File: src/rtl/tts_monitor.sv
// tts_monitor: receive side of the 4-bit TTS status link.
// Registers the raw code, debounces it with a stability filter, decodes the
// accepted code into a state class and keeps entry counters, sticky flags and
// a dwell timer for slow-control readout. All outputs are registered.
module tts_monitor #(
    parameter int STABLE_CYCLES = 4,   // 1..255
    parameter int CNT_WIDTH     = 16
) (
    input  logic                 clk,
    input  logic                 reset,          // async, active-low
    input  logic [3:0]           tts_in,
    input  logic                 clear_counts,
    output logic [3:0]           tts_state,
    output logic [2:0]           tts_decoded,
    output logic                 state_change,
    output logic                 not_ready,
    output logic [CNT_WIDTH-1:0] err_count,
    output logic [CNT_WIDTH-1:0] sync_count,
    output logic [CNT_WIDTH-1:0] ovf_count,
    output logic [CNT_WIDTH-1:0] invalid_count,
    output logic [31:0]          dwell_count,
    output logic [5:0]           sticky
);

    localparam logic [2:0] CLS_READY   = 3'd0;
    localparam logic [2:0] CLS_OVF     = 3'd1;
    localparam logic [2:0] CLS_SYNC    = 3'd2;
    localparam logic [2:0] CLS_ERROR   = 3'd3;
    localparam logic [2:0] CLS_DISCONN = 3'd4;
    localparam logic [2:0] CLS_INVALID = 3'd5;

    localparam logic [7:0]           STABLE_L = 8'(STABLE_CYCLES);
    localparam logic [CNT_WIDTH-1:0] CNT_ONE  = CNT_WIDTH'(1'b1);

    // Map a raw 4-bit TTS code onto its state class.
    function automatic logic [2:0] decode_tts(input logic [3:0] code);
        logic [2:0] cls;
        case (code)
            4'b1000: cls = CLS_READY;
            4'b0001: cls = CLS_OVF;
            4'b0010: cls = CLS_SYNC;
            4'b1100: cls = CLS_ERROR;
            4'b0000: cls = CLS_DISCONN;
            4'b1111: cls = CLS_DISCONN;
            default: cls = CLS_INVALID;
        endcase
        return cls;
    endfunction

    // Next value of an entry counter: an entry beats a same-edge clear,
    // and the count sticks at all-ones instead of wrapping.
    function automatic logic [CNT_WIDTH-1:0] next_count(
        input logic [CNT_WIDTH-1:0] cur,
        input logic                 hit,
        input logic                 clr
    );
        logic [CNT_WIDTH-1:0] nxt;
        if (hit) begin
            if (clr) begin
                nxt = CNT_ONE;
            end else if (&cur) begin
                nxt = cur;
            end else begin
                nxt = cur + CNT_ONE;
            end
        end else if (clr) begin
            nxt = '0;
        end else begin
            nxt = cur;
        end
        return nxt;
    endfunction

    logic [3:0]           r_tts_q;
    logic [3:0]           r_cand;
    logic [7:0]           r_cnt;
    logic [3:0]           r_tts_state;
    logic [2:0]           r_decoded;
    logic                 r_state_change;
    logic                 r_not_ready;
    logic [CNT_WIDTH-1:0] r_err;
    logic [CNT_WIDTH-1:0] r_sync;
    logic [CNT_WIDTH-1:0] r_ovf;
    logic [CNT_WIDTH-1:0] r_inv;
    logic [31:0]          r_dwell;
    logic [5:0]           r_sticky;

    logic [3:0]           w_next_cand;
    logic [7:0]           w_next_cnt;
    logic                 w_becomes;
    logic                 w_accept;
    logic [2:0]           w_new_cls;
    logic [5:0]           w_entry_mask;

    // Stability filter next state and acceptance decision.
    always_comb begin
        w_next_cand = r_cand;
        w_next_cnt  = r_cnt;
        w_becomes   = 1'b0;
        if (r_tts_q != r_cand) begin
            w_next_cand = r_tts_q;
            w_next_cnt  = 8'd1;
            w_becomes   = (STABLE_L == 8'd1);
        end else if (r_cnt != STABLE_L) begin
            w_next_cnt  = r_cnt + 8'd1;
            w_becomes   = ((r_cnt + 8'd1) == STABLE_L);
        end else begin
            w_next_cnt  = r_cnt;
        end
        w_accept  = w_becomes && (w_next_cand != r_tts_state);
        w_new_cls = decode_tts(w_next_cand);
        if (w_accept) begin
            w_entry_mask = 6'b000001 << w_new_cls;
        end else begin
            w_entry_mask = 6'b000000;
        end
    end

    // Input sample register and filter candidate/stability counter.
    always_ff @(posedge clk or negedge reset) begin
        if (!reset) begin
            r_tts_q <= 4'b0000;
            r_cand  <= 4'b0000;
            r_cnt   <= 8'd0;
        end else begin
            r_tts_q <= tts_in;
            r_cand  <= w_next_cand;
            r_cnt   <= w_next_cnt;
        end
    end

    // Accepted code, its decoded class, the change pulse and dwell timer.
    always_ff @(posedge clk or negedge reset) begin
        if (!reset) begin
            r_tts_state    <= 4'b0000;
            r_decoded      <= CLS_DISCONN;
            r_not_ready    <= 1'b1;
            r_state_change <= 1'b0;
            r_dwell        <= 32'd0;
        end else if (w_accept) begin
            r_tts_state    <= w_next_cand;
            r_decoded      <= w_new_cls;
            r_not_ready    <= (w_new_cls != CLS_READY);
            r_state_change <= 1'b1;
            r_dwell        <= 32'd0;
        end else begin
            r_state_change <= 1'b0;
            if (r_dwell != 32'hFFFF_FFFF) begin
                r_dwell <= r_dwell + 32'd1;
            end else begin
                r_dwell <= r_dwell;
            end
        end
    end

    // Entry counters and sticky flags; an entry overrides a same-edge clear.
    always_ff @(posedge clk or negedge reset) begin
        if (!reset) begin
            r_err    <= '0;
            r_sync   <= '0;
            r_ovf    <= '0;
            r_inv    <= '0;
            r_sticky <= 6'b000000;
        end else begin
            r_err    <= next_count(r_err,  w_entry_mask[CLS_ERROR],   clear_counts);
            r_sync   <= next_count(r_sync, w_entry_mask[CLS_SYNC],    clear_counts);
            r_ovf    <= next_count(r_ovf,  w_entry_mask[CLS_OVF],     clear_counts);
            r_inv    <= next_count(r_inv,  w_entry_mask[CLS_INVALID], clear_counts);
            if (clear_counts) begin
                r_sticky <= w_entry_mask;
            end else begin
                r_sticky <= r_sticky | w_entry_mask;
            end
        end
    end

    assign tts_state     = r_tts_state;
    assign tts_decoded   = r_decoded;
    assign state_change  = r_state_change;
    assign not_ready     = r_not_ready;
    assign err_count     = r_err;
    assign sync_count    = r_sync;
    assign ovf_count     = r_ovf;
    assign invalid_count = r_inv;
    assign dwell_count   = r_dwell;
    assign sticky        = r_sticky;

endmodule

File: config.mk
export PLATFORM = asap7
export DESIGN_NAME = tts_monitor
export DESIGN_NICKNAME = d
export VERILOG_FILES = /design/src/rtl/tts_monitor.sv
export SDC_FILE = /design/constraint.sdc
export NUM_CORES = 1
export LEC_CHECK = 0
export BUFFER_PORTS_ARGS = -buffer_cell BUFx2_ASAP7_75t_R
export CAP_MARGIN = 30
export CORE_MARGIN = 3
export CORE_UTILIZATION = 35
export CORNER = BC
export CTS_CLUSTER_DIAMETER = 25
export DETAILED_ROUTE_END_ITERATION = 16
export SLEW_MARGIN = 20
export SYNTH_ARGS = -nofsm -noshare
export SYNTH_HDL_FRONTEND = slang
export SYNTH_SLANG_ARGS = --single-unit
File: constraint.sdc
# times in ps, capacitances in fF
create_clock -name clk -period 390 [get_ports clk]
set_input_delay 19.5 -clock clk [delete_from_list [all_inputs] [get_ports clk]]
set_output_delay 19.5 -clock clk [all_outputs]
set_load 1 [all_outputs]
==> impl_metrics.py, run 1 <==
metrics = {
    "outcome": {
        "status": "finished, final reports clean",
    },
    "routing": {
        "ant_nets": 0,
        "dr.pass1.iters": 4,
        "drt-wirelength-per-cell_um": 2.214,
        "wirelength_um": 2471,
        "dr_wl_m4_um": 261,
        "m2_length_um": 957,
        "drc_errors": 0,
        "wl_m3_um": 1147,
        "first_iter_violations": 169,
        "vias": 7618,
        "avgViaCountPerCell": 6.826,
    },
    "setup_path": {
        "critPathKind": "reg2reg",
        "startpoint_type": "flop",
        "reg2reg_depth": 6,
        "cp_slowest_cell": "DFFASRHQNx1",
        "arrival_ps": 369,
        "reg2reg_slack_ps": 68,
        "cp_common_cell": "OR4x1",
        "crit_fanout": 18,
        "worstReg2RegStart": "r_tts_q[0]$_DFF_PN0_",
        "slowest_delay_ps": 75,
        "worstPathRequired_ps": 437,
        "cp-end-kind": "flop",
        "cp_cell_sequence": "XOR2x2 > OR4x1 > OR4x1 > OR3x1 > OAI21x1 > OA211x2",
        "reg2reg_to": "invalid_count[5]$_DFFE_PN0P_",
    },
    "timing": {
        "skew_ps": 4.355,
        "holdWs_ps": 3.910,
        "maxSlewHeadroom": 0.5676,
        "fin_tns_setup_ps": 0,
        "setup_viol": 0,
        "period_minus_slack_ps": 321.6,
        "rsz0062_at_grt": "no",
        "hold_viol": 0,
        "maxSlewViolCount": 0,
        "worst_pin_slew_ps": 138.4,
        "min_period_over_period": 0.8246,
        "clock.fmax_mhz": 3109,
    },
    "clock_tree": {
        "postCtsSetupRepairBufs": 0,
        "clock_latency_ps": 63,
        "cts-buffers-inserted": 17,
        "clock-sinks": 127,
        "cts_tree": "done",
        "cts-htree-levels": 4,
        "clock-root-buffer": "BUFx4",
        "path_clk_slew_ps": 12,
        "clk_path_buf_depth": 2,
    },
    "placed_design": {
        "placed_cell_area_um2": 118.8,
        "gp_congestion": 0.5241,
        "dp_hpwl_um": 1848,
        "numPortBuffers": 117,
    },
    "floorplan": {
        "core-area_um2": 286.6,
        "die_w_um": 23.14,
        "start_util": 0.3589,
        "fp-row-count": 62,
        "die_y_um": 23.14,
        "die-area_um2": 535.6,
        "io_pins": 118,
    },
    "cells_and_area": {
        "fin_area_um2": 125.2,
        "fin_nets": 987,
        "drive_above_1_share": 0.2964,
        "diodes": 0,
        "areaGrowthSynthToFinish_pct": 21.78,
        "post-route-util": 0.4371,
        "num-fill-cells": 1532,
    },
    "flow_run": {
        "maxCapViolCount": 0,
    },
    "global_route": {
        "overflow": 0,
        "grt_pass1_vias": 6783,
        "grt_first_pass_wirelength_um": 3758,
        "grt_max_degree": 54,
        "track_usage": 0.05492,
    },
    "yosys": {
        "yosysTopAreaCell": "DFFASRHQNx1",
        "ys_seq_elements": 127,
        "ys_top_cells_by_area": "DFFASRHQNx1 47%, OR3x1 5.3%, INVx1 5.2%",
        "syn_area_um2": 102.8,
        "synth_common_cells": "127 x DFFASRHQNx1, 123 x INVx1, 62 x OR3x1",
        "async_flop_share": 1.000,
        "avgSynthCellArea_um2": 0.1424,
        "yosysWarningCount": 1,
        "synth_top_area_share": 0.4681,
        "synth_cell_types": 35,
        "ys_seq_area_frac": 0.4681,
        "ys.flop_type": "DFFASRHQNx1",
        "yosysMostFrequentCell": "DFFASRHQNx1",
        "synth_cells": 722,
    },
    "min_path": {
        "hold_path_class": "in2reg",
        "holdPathStages": 5,
        "hold_end": "r_tts_q[2]$_DFF_PN0_",
        "hp-start": "tts_in[2]",
    },
    "pwr": {
        "p_leak_nw": 60.99,
        "power_density_nw_per_um2": 8334,
        "peakVddDrop_mv": 3.025,
    },
}
## cell type report
| class | instances | area [um^2] | area share |
|---|---|---|---|
| flip-flops and latches | 127 | 48.14 | 0.3844 |
| multi-input cells | 438 | 46.55 | 0.3717 |
| repair buffers | 145 | 11.04 | 0.08813 |
| tie cells | 127 | 5.555 | 0.04435 |
| inverters | 124 | 5.438 | 0.04342 |
| clock buffers | 23 | 4.228 | 0.03376 |
| well taps | 124 | 3.616 | 0.02887 |
| clock inverters | 8 | 0.6707 | 0.005355 |
## placed cells by master, fill, tap and decap left out, drive strengths merged
master,n
NOR2,24
DFFASRHQN,127
AND5,3
AND2,20
OA211,24
AO21,26
AO22,1
NOR3,10
NAND3,2
OR2,21
XOR2,10
XNOR2,20
INV,132
OR3,62
AOI21,10
NAND2,30
OR5,17
AND4,7
AOI22,1
OA21,21
OAI22,2
AND3,39
BUF,168
AOI221,2
OAI21,35
AOI211,10
AO32,3
TIEHI,127
OR4,38
## stage by stage
stage | setup WS, ps | total power [mW] | cells
global route | 57.09 | 1.079 | 1116
detailed placement | 75.01 | 0.5305 | 1064
finish | 68.40 | 1.044 | 1116
CTS | 71.93 | 1.054 | 1116
global placement | 75.93 | 0.5285 | 1063
floorplan | 125.3 | 0.4809 | 848
## critical path: cells and delay by family (launching register included)
family	cells	cell delay, ps
and+or+nand+nor	3	149
DFF	1	75
AOI/OAI and AO/OA	2	42
xor gates and xnor gates	1	35
## how the worst max path moves through the flow
stage                                     from                       endpoint
floorplan           dwell_count[9]$_DFFE_PN0P_    dwell_count[21]$_DFFE_PN0P_
global placement          r_tts_q[0]$_DFF_PN0_  invalid_count[10]$_DFFE_PN0P_
detailed placement        r_tts_q[0]$_DFF_PN0_   invalid_count[7]$_DFFE_PN0P_
CTS                       r_tts_q[0]$_DFF_PN0_   invalid_count[6]$_DFFE_PN0P_
global route              r_tts_q[0]$_DFF_PN0_   invalid_count[5]$_DFFE_PN0P_
finish                    r_tts_q[0]$_DFF_PN0_   invalid_count[5]$_DFFE_PN0P_
## sequential cells by signal, summed over array words and instances, names as in the netlist
| register | count |
|---|---|
| r_cnt | 8 |
| tts_decoded | 3 |
| err_count | 16 |
| ovf_count | 16 |
| r_tts_q | 4 |
| dwell_count | 32 |
| invalid_count | 16 |
| sticky | 6 |
| tts_state | 4 |
| state_change | 1 |
| r_cand | 4 |
| sync_count | 16 |
| not_ready | 1 |
## kinds of logic after synthesis
kind of cell | synth area share
compound gates | 0.1511
xor+xnor | 0.04678
buf+inv | 0.07882
flops | 0.4681
other cells | 0.0004253
simple gates | 0.2547
## report_power, final
group	switching (mW)	internal, mW	total [mW]	leakage, nW
Combinational	0.0801	0.0855	0.166	43.6
Clock	0.209	0.309	0.518	4.44
Sequential	0.0332	0.327	0.360	13.0
## metal layers
layer	vias to the layer above	track usage	part of all wire
M7	-	0	0
M3	384	0.1035	0.46
M4	82	0.02586	0.11
M5	0	0.01804	0.042
M1	2854	-	-
M2	4298	0.1215	0.39
M6	0	0	0
## timing repair
| action | CTS | global route |
|---|---|---|
| hold endpoints to repair | 44 | 0 |
| hold buffers | 21 | 0 |
| resized for setup | 0 | 0 |
Note: power is estimated with default switching activity, not from simulation.
==> inputs of run 2 (changes only) <==
==> constraint.sdc (replaced) <==
# times in ps, capacitances in fF
create_clock -name clk -period 300 [get_ports clk]
set_input_delay 15 -clock clk [delete_from_list [all_inputs] [get_ports clk]]
set_output_delay 15 -clock clk [all_outputs]
set_load 1 [all_outputs]
==> run 2 against run 1 <==
Cell area increased by 2.2%. Combinational power increased by 35%. Clock power increased by 44%. Routed wire length increased by 0.49%. Core utilization increased by 0.96 points. Die area unchanged. First-iteration DRC count decreased by 27%. Via count increased by 1.1%. Clock skew increased by 0.90 ps. Cell count increased by 2.3%. Non-clock buffer count increased by 25. Highest routed layer unchanged.
==> impl_metrics.py, run 2 (same netlist as run 1, synthesis figures left out) <==
metrics = {
    "outcome": {
        "status": "finished, final reports clean",
    },
    "routing": {
        "dr.pass1.iters": 4,
        "drc_errors": 0,
        "ant_nets": 0,
        "vias": 7698,
        "drt-wirelength-per-cell_um": 2.174,
        "wirelength_um": 2483,
        "first_iter_violations": 124,
        "avgViaCountPerCell": 6.741,
    },
    "setup_path": {
        "cp_slowest_cell": "OR4x1",
        "crit_start": "dwell_count[11]$_DFFE_PN0P_",
        "crit_fanout": 13,
        "reg2reg_depth": 6,
        "arrival_ps": 334,
        "cp_cell_sequence": "OR5x1 > OR5x1 > OR4x1 > NOR2x2 > OR2x2 > AND3x1",
        "cp_common_cell": "OR5x1",
        "worstPathRequired_ps": 350,
        "critPathKind": "reg2reg",
        "slowest_delay_ps": 50,
        "cp-end-kind": "flop",
        "reg2reg_to": "dwell_count[18]$_DFFE_PN0P_",
        "worstReg2RegStart": "dwell_count[11]$_DFFE_PN0P_",
        "reg2reg_slack_ps": 16,
        "startpoint_type": "flop",
    },
    "global_route": {
        "busiest_layer": "M2",
        "grt_pass1_vias": 6790,
        "grt_first_pass_wirelength_um": 3774,
        "overflow": 0,
        "m3_usage": 0.1035,
        "grt_max_degree": 40,
        "track_usage": 0.05496,
        "use_m4": 0.02333,
        "grtUsagem2": 0.1247,
    },
    "clock_tree": {
        "cts-htree-levels": 4,
        "clock-sinks": 127,
        "clock-root-buffer": "BUFx4",
        "holdBufCountCts": 26,
        "cts.repair.resized": 0,
        "postCtsSetupRepairBufs": 0,
        "clk_path_buf_depth": 2,
        "clock_latency_ps": 63,
        "path_clk_slew_ps": 14,
        "cts_tree": "done",
        "cts-buffers-inserted": 17,
    },
    "flow_run": {
        "maxCapViolCount": 0,
    },
    "floorplan": {
        "io_pins": 118,
        "start_util": 0.3589,
        "fp-row-count": 62,
        "die_y_um": 23.14,
        "core-area_um2": 286.6,
        "die_w_um": 23.14,
        "die-area_um2": 535.6,
    },
    "timing": {
        "worst_pin_slew_ps": 130.4,
        "maxSlewViolCount": 0,
        "hold_viol": 0,
        "holdWs_ps": 2.800,
        "skew_ps": 5.257,
        "fin_tns_setup_ps": 0,
        "min_period_over_period": 0.9460,
        "clock.fmax_mhz": 3524,
        "rsz0062_at_grt": "no",
        "maxSlewHeadroom": 0.5925,
        "period_minus_slack_ps": 283.8,
        "setup_viol": 0,
    },
    "cells_and_area": {
        "post-route-util": 0.4466,
        "diodes": 0,
        "areaGrowthSynthToFinish_pct": 24.44,
        "largest_reg_flops": 32,
        "final_cell_mix": "142 x BUFx2, 127 x DFFASRHQNx1, 127 x TIEHIx1, 123 x INVx1, 62 x OR3x1",
        "final_common_cell": "BUFx2",
        "drive_above_1_share": 0.3143,
        "fin_nets": 1012,
    },
    "placed_design": {
        "numPortBuffers": 117,
        "dp_hpwl_um": 1895,
        "gp_congestion": 0.5112,
    },
    "pwr": {
        "p_leak_nw": 64.27,
        "peakVddDrop_mv": 4.508,
        "power_frac_comb": 0.156,
        "p_sw_uw": 435.1,
        "clockPowerShare": 0.520,
        "switching_share": 0.3033,
        "power_density_nw_per_um2": 11210,
        "intPower_uw": 999.4,
        "p_seq_frac": 0.323,
    },
    "min_path": {
        "hold_path_class": "in2async",
    },
}
[run 2: layer usage]
metal,routed length [um],part of all wire
M4,229,0.092
M5,99,0.040
M6,0,0
M7,0,0
M2,992,0.40
M3,1161,0.47
[run 2: final cells by class]
type                            count  area, um^2
Clock buffer                       23       4.709
Clock inverter                      9      0.8165
Fill cell                        1511       158.6
Inverter                          124       5.438
Multi-Input combinational cell    438       46.55
Sequential cell                   127       48.14
Tap cell                          124       3.616
Tie cell                          127       5.555
Timing Repair Buffer              170       13.15
[run 2: power groups by stage]
| stage | registers, mW | clock network, mW | logic [mW] |
|---|---|---|---|
| 5_1_grt | 0.466 | 0.777 | 0.238 |
| 3_3_place_gp | 0.472 | 0 | 0.218 |
| 2_1_floorplan | 0.462 | 0 | 0.163 |
| 4_1_cts | 0.464 | 0.755 | 0.228 |
| 6_report | 0.464 | 0.746 | 0.224 |
| 3_5_place_dp | 0.473 | 0 | 0.220 |
[run 2: through the flow]
stage          worst slack (ps)  cells  power [mW]  instance area [um^2]
2_1_floorplan             35.25    848      0.6252                 108.4
3_3_place_gp              22.03   1083      0.6900                 120.2
3_5_place_dp              20.45   1084      0.6931                 120.6
4_1_cts                   19.10   1142       1.447                 128.0
5_1_grt                   10.52   1142       1.482                 128.0
6_report                  16.20   1142       1.435                 128.0
[run 2: worst max path at each step]
stage / endpoint
6_report: dwell_count[18]$_DFFE_PN0P_
5_1_grt: dwell_count[1]$_DFFE_PN0P_
4_1_cts: sync_count[8]$_DFFE_PN0P_
3_5_place_dp: dwell_count[18]$_DFFE_PN0P_
3_3_place_gp: dwell_count[18]$_DFFE_PN0P_
2_1_floorplan: dwell_count[21]$_DFFE_PN0P_
[run 2: worst max-delay path: cells and delay by family, from the launching register on]
kind	cells	cell delay, ps
flops	1	49
simple gates	6	216
==> inputs of run 3 (changes only) <==
--- a/config.mk
+++ b/config.mk
@@ -7,7 +7,6 @@
 export LEC_CHECK = 0
 export BUFFER_PORTS_ARGS = -buffer_cell BUFx2_ASAP7_75t_R
 export CAP_MARGIN = 30
-export CORE_MARGIN = 3
 export CORE_UTILIZATION = 35
 export CORNER = BC
 export CTS_CLUSTER_DIAMETER = 25
==> constraint.sdc (replaced) <==
# times in ps, capacitances in fF
create_clock -name clk -period 360 [get_ports clk]
set_input_delay 18 -clock clk [delete_from_list [all_inputs] [get_ports clk]]
set_output_delay 18 -clock clk [all_outputs]
set_load 1 [all_outputs]
==> run 3 against run 2 <==
Core utilization down 1.1 points. Clock power fell by 23%. Cell area is 1.1% lower. Hold slack improved by 0.82 ps. Combinational power decreased by 18%. Via count down 0.62%. Critical path type unchanged. First-iteration DRC count increased by 11%.
==> impl_metrics.py, run 3 (same netlist as run 1, synthesis figures left out) <==
metrics = {
    "outcome": {
        "status": "finished, final reports clean",
    },
    "floorplan": {
        "die_w_um": 19.14,
        "core-area_um2": 290.3,
        "start_util": 0.3543,
        "io_pins": 118,
        "fp-row-count": 63,
        "die_y_um": 19.14,
        "die-area_um2": 366.4,
    },
    "pwr": {
        "power_density_nw_per_um2": 9068,
        "p_leak_nw": 62.00,
        "peakVddDrop_mv": 4.611,
    },
    "cells_and_area": {
        "final_common_cell": "BUFx2",
        "largest_reg_flops": 32,
        "drive_above_1_share": 0.3048,
        "instances_no_fill": 1130,
        "diodes": 0,
        "final_cell_mix": "139 x BUFx2, 127 x DFFASRHQNx1, 127 x TIEHIx1, 123 x INVx1, 62 x OR3x1",
        "areaGrowthSynthToFinish_pct": 23.05,
        "fin_nets": 998,
    },
    "setup_path": {
        "startpoint_type": "flop",
        "worstPathRequired_ps": 406,
        "critPathKind": "reg2reg",
        "reg2reg_to": "dwell_count[6]$_DFFE_PN0P_",
        "crit_fanout": 13,
        "cp-end-kind": "flop",
        "reg2reg_slack_ps": 47,
        "slowest_delay_ps": 58,
        "reg2reg_depth": 6,
        "cp_cell_sequence": "OR5x1 > OR5x1 > OR4x1 > NOR2x2 > OR4x1 > AND3x1",
        "worstReg2RegStart": "dwell_count[8]$_DFFE_PN0P_",
        "cp_slowest_cell": "OR4x1",
        "arrival_ps": 360,
    },
    "timing": {
        "setup_ws_ps": 46.85,
        "clock.fmax_mhz": 3193,
        "holdWs_ps": 3.617,
        "setup_viol": 0,
        "maxSlewViolCount": 0,
        "fin_tns_setup_ps": 0,
        "period_minus_slack_ps": 313.1,
        "maxSlewHeadroom": 0.5604,
        "skew_ps": 5.010,
        "rsz0062_at_grt": "no",
        "hold_viol": 0,
        "min_period_over_period": 0.8699,
        "worst_pin_slew_ps": 140.7,
    },
    "placed_design": {
        "dp_slack_ps": 50.19,
        "gp_congestion": 0.5338,
        "dp.cells": 1075,
        "numPortBuffers": 117,
        "dp_hpwl_um": 1611,
    },
    "routing": {
        "wirelength_um": 2213,
        "first_iter_violations": 138,
        "ant_nets": 0,
        "dr.pass1.iters": 4,
        "vias": 7650,
        "drc_errors": 0,
        "avgViaCountPerCell": 6.770,
        "drt-wirelength-per-cell_um": 1.958,
    },
    "clock_tree": {
        "cts-buffers-inserted": 17,
        "cts_tree": "done",
        "clock-root-buffer": "BUFx4",
        "postCtsSetupRepairBufs": 0,
        "clock_latency_ps": 63,
        "path_clk_slew_ps": 12,
        "clock-sinks": 127,
        "cts.repair.resized": 0,
        "clk_path_buf_depth": 2,
        "cts-htree-levels": 4,
    },
    "flow_run": {
        "maxCapViolCount": 0,
    },
    "min_path": {
        "hold_end": "r_tts_q[3]$_DFF_PN0_",
        "holdPathStages": 5,
        "hp-start": "tts_in[3]",
        "hold_path_class": "in2reg",
    },
    "global_route": {
        "overflow": 0,
        "track_usage": 0.07456,
        "grt_pass1_vias": 6992,
        "grt_max_degree": 45,
        "grt_first_pass_wirelength_um": 3506,
    },
}
-- run 3: changes by cell type in the layout (fill, tap and decap cells not counted), sizes merged --
cell     previous run  this run
BUF               193       175
INV               133       136
CKINVDC             0         1
-- run 3: metal layers --
metal / global-route usage / wire length, um
M2: 0.1681 / 865
M6: 0 / 0
M4: 0.02464 / 177
M3: 0.1503 / 1085
M7: 0 / 0
M5: 0.02196 / 84
-- run 3: worst max-delay path, delay by kind of cell (launching register included) --
family / cells / cell delay, ps
DFF: 1 / 58
and+or+nand+nor: 6 / 235
-- run 3: what timing repair did --
| item | 4_1_cts | 5_1_grt |
|---|---|---|
| hold buffers | 21 | 2 |
| hold endpoints to repair | 71 | 3 |
| endpoints found under the setup margin | 0 | 0 |
-- run 3: worst max-delay path by stage --
stage,startpoint,end,slack (ps),cells after the start
after floorplan,dwell_count[9]$_DFFE_PN0P_,dwell_count[21]$_DFFE_PN0P_,95,8
after global placement,dwell_count[8]$_DFFE_PN0P_,dwell_count[18]$_DFFE_PN0P_,53,6
after detailed placement,dwell_count[8]$_DFFE_PN0P_,dwell_count[18]$_DFFE_PN0P_,50,6
after CTS,dwell_count[8]$_DFFE_PN0P_,dwell_count[18]$_DFFE_PN0P_,49,6
after global routing,dwell_count[8]$_DFFE_PN0P_,dwell_count[6]$_DFFE_PN0P_,38,6
final,dwell_count[8]$_DFFE_PN0P_,dwell_count[6]$_DFFE_PN0P_,47,6
-- run 3: report_power, final --
part	switching, mW	internal, mW	total (mW)
Combinational	0.0882	0.0943	0.183
Sequential	0.0339	0.354	0.388
Clock	0.253	0.324	0.577
-- run 3: final cells by class --
cell class	instances	area [um^2]
Clock buffer	19	3.835
Timing Repair Buffer	156	11.91
Multi-Input combinational cell	438	46.55
Fill cell	1528	163.7
Sequential cell	127	48.14
Tie cell	127	5.555
Tap cell	126	3.674
Inverter	124	5.438
Clock inverter	13	1.443
-- run 3: stage by stage --
step	cell area [um^2]	utilization	power, mW
2_1_floorplan	108.4	-	0.5210
3_3_place_gp	119.3	0.4109	0.5715
3_5_place_dp	119.6	0.4120	0.5735
4_1_cts	126.4	0.4355	1.157
5_1_grt	126.6	0.4360	1.186
6_report	126.6	0.4360	1.148
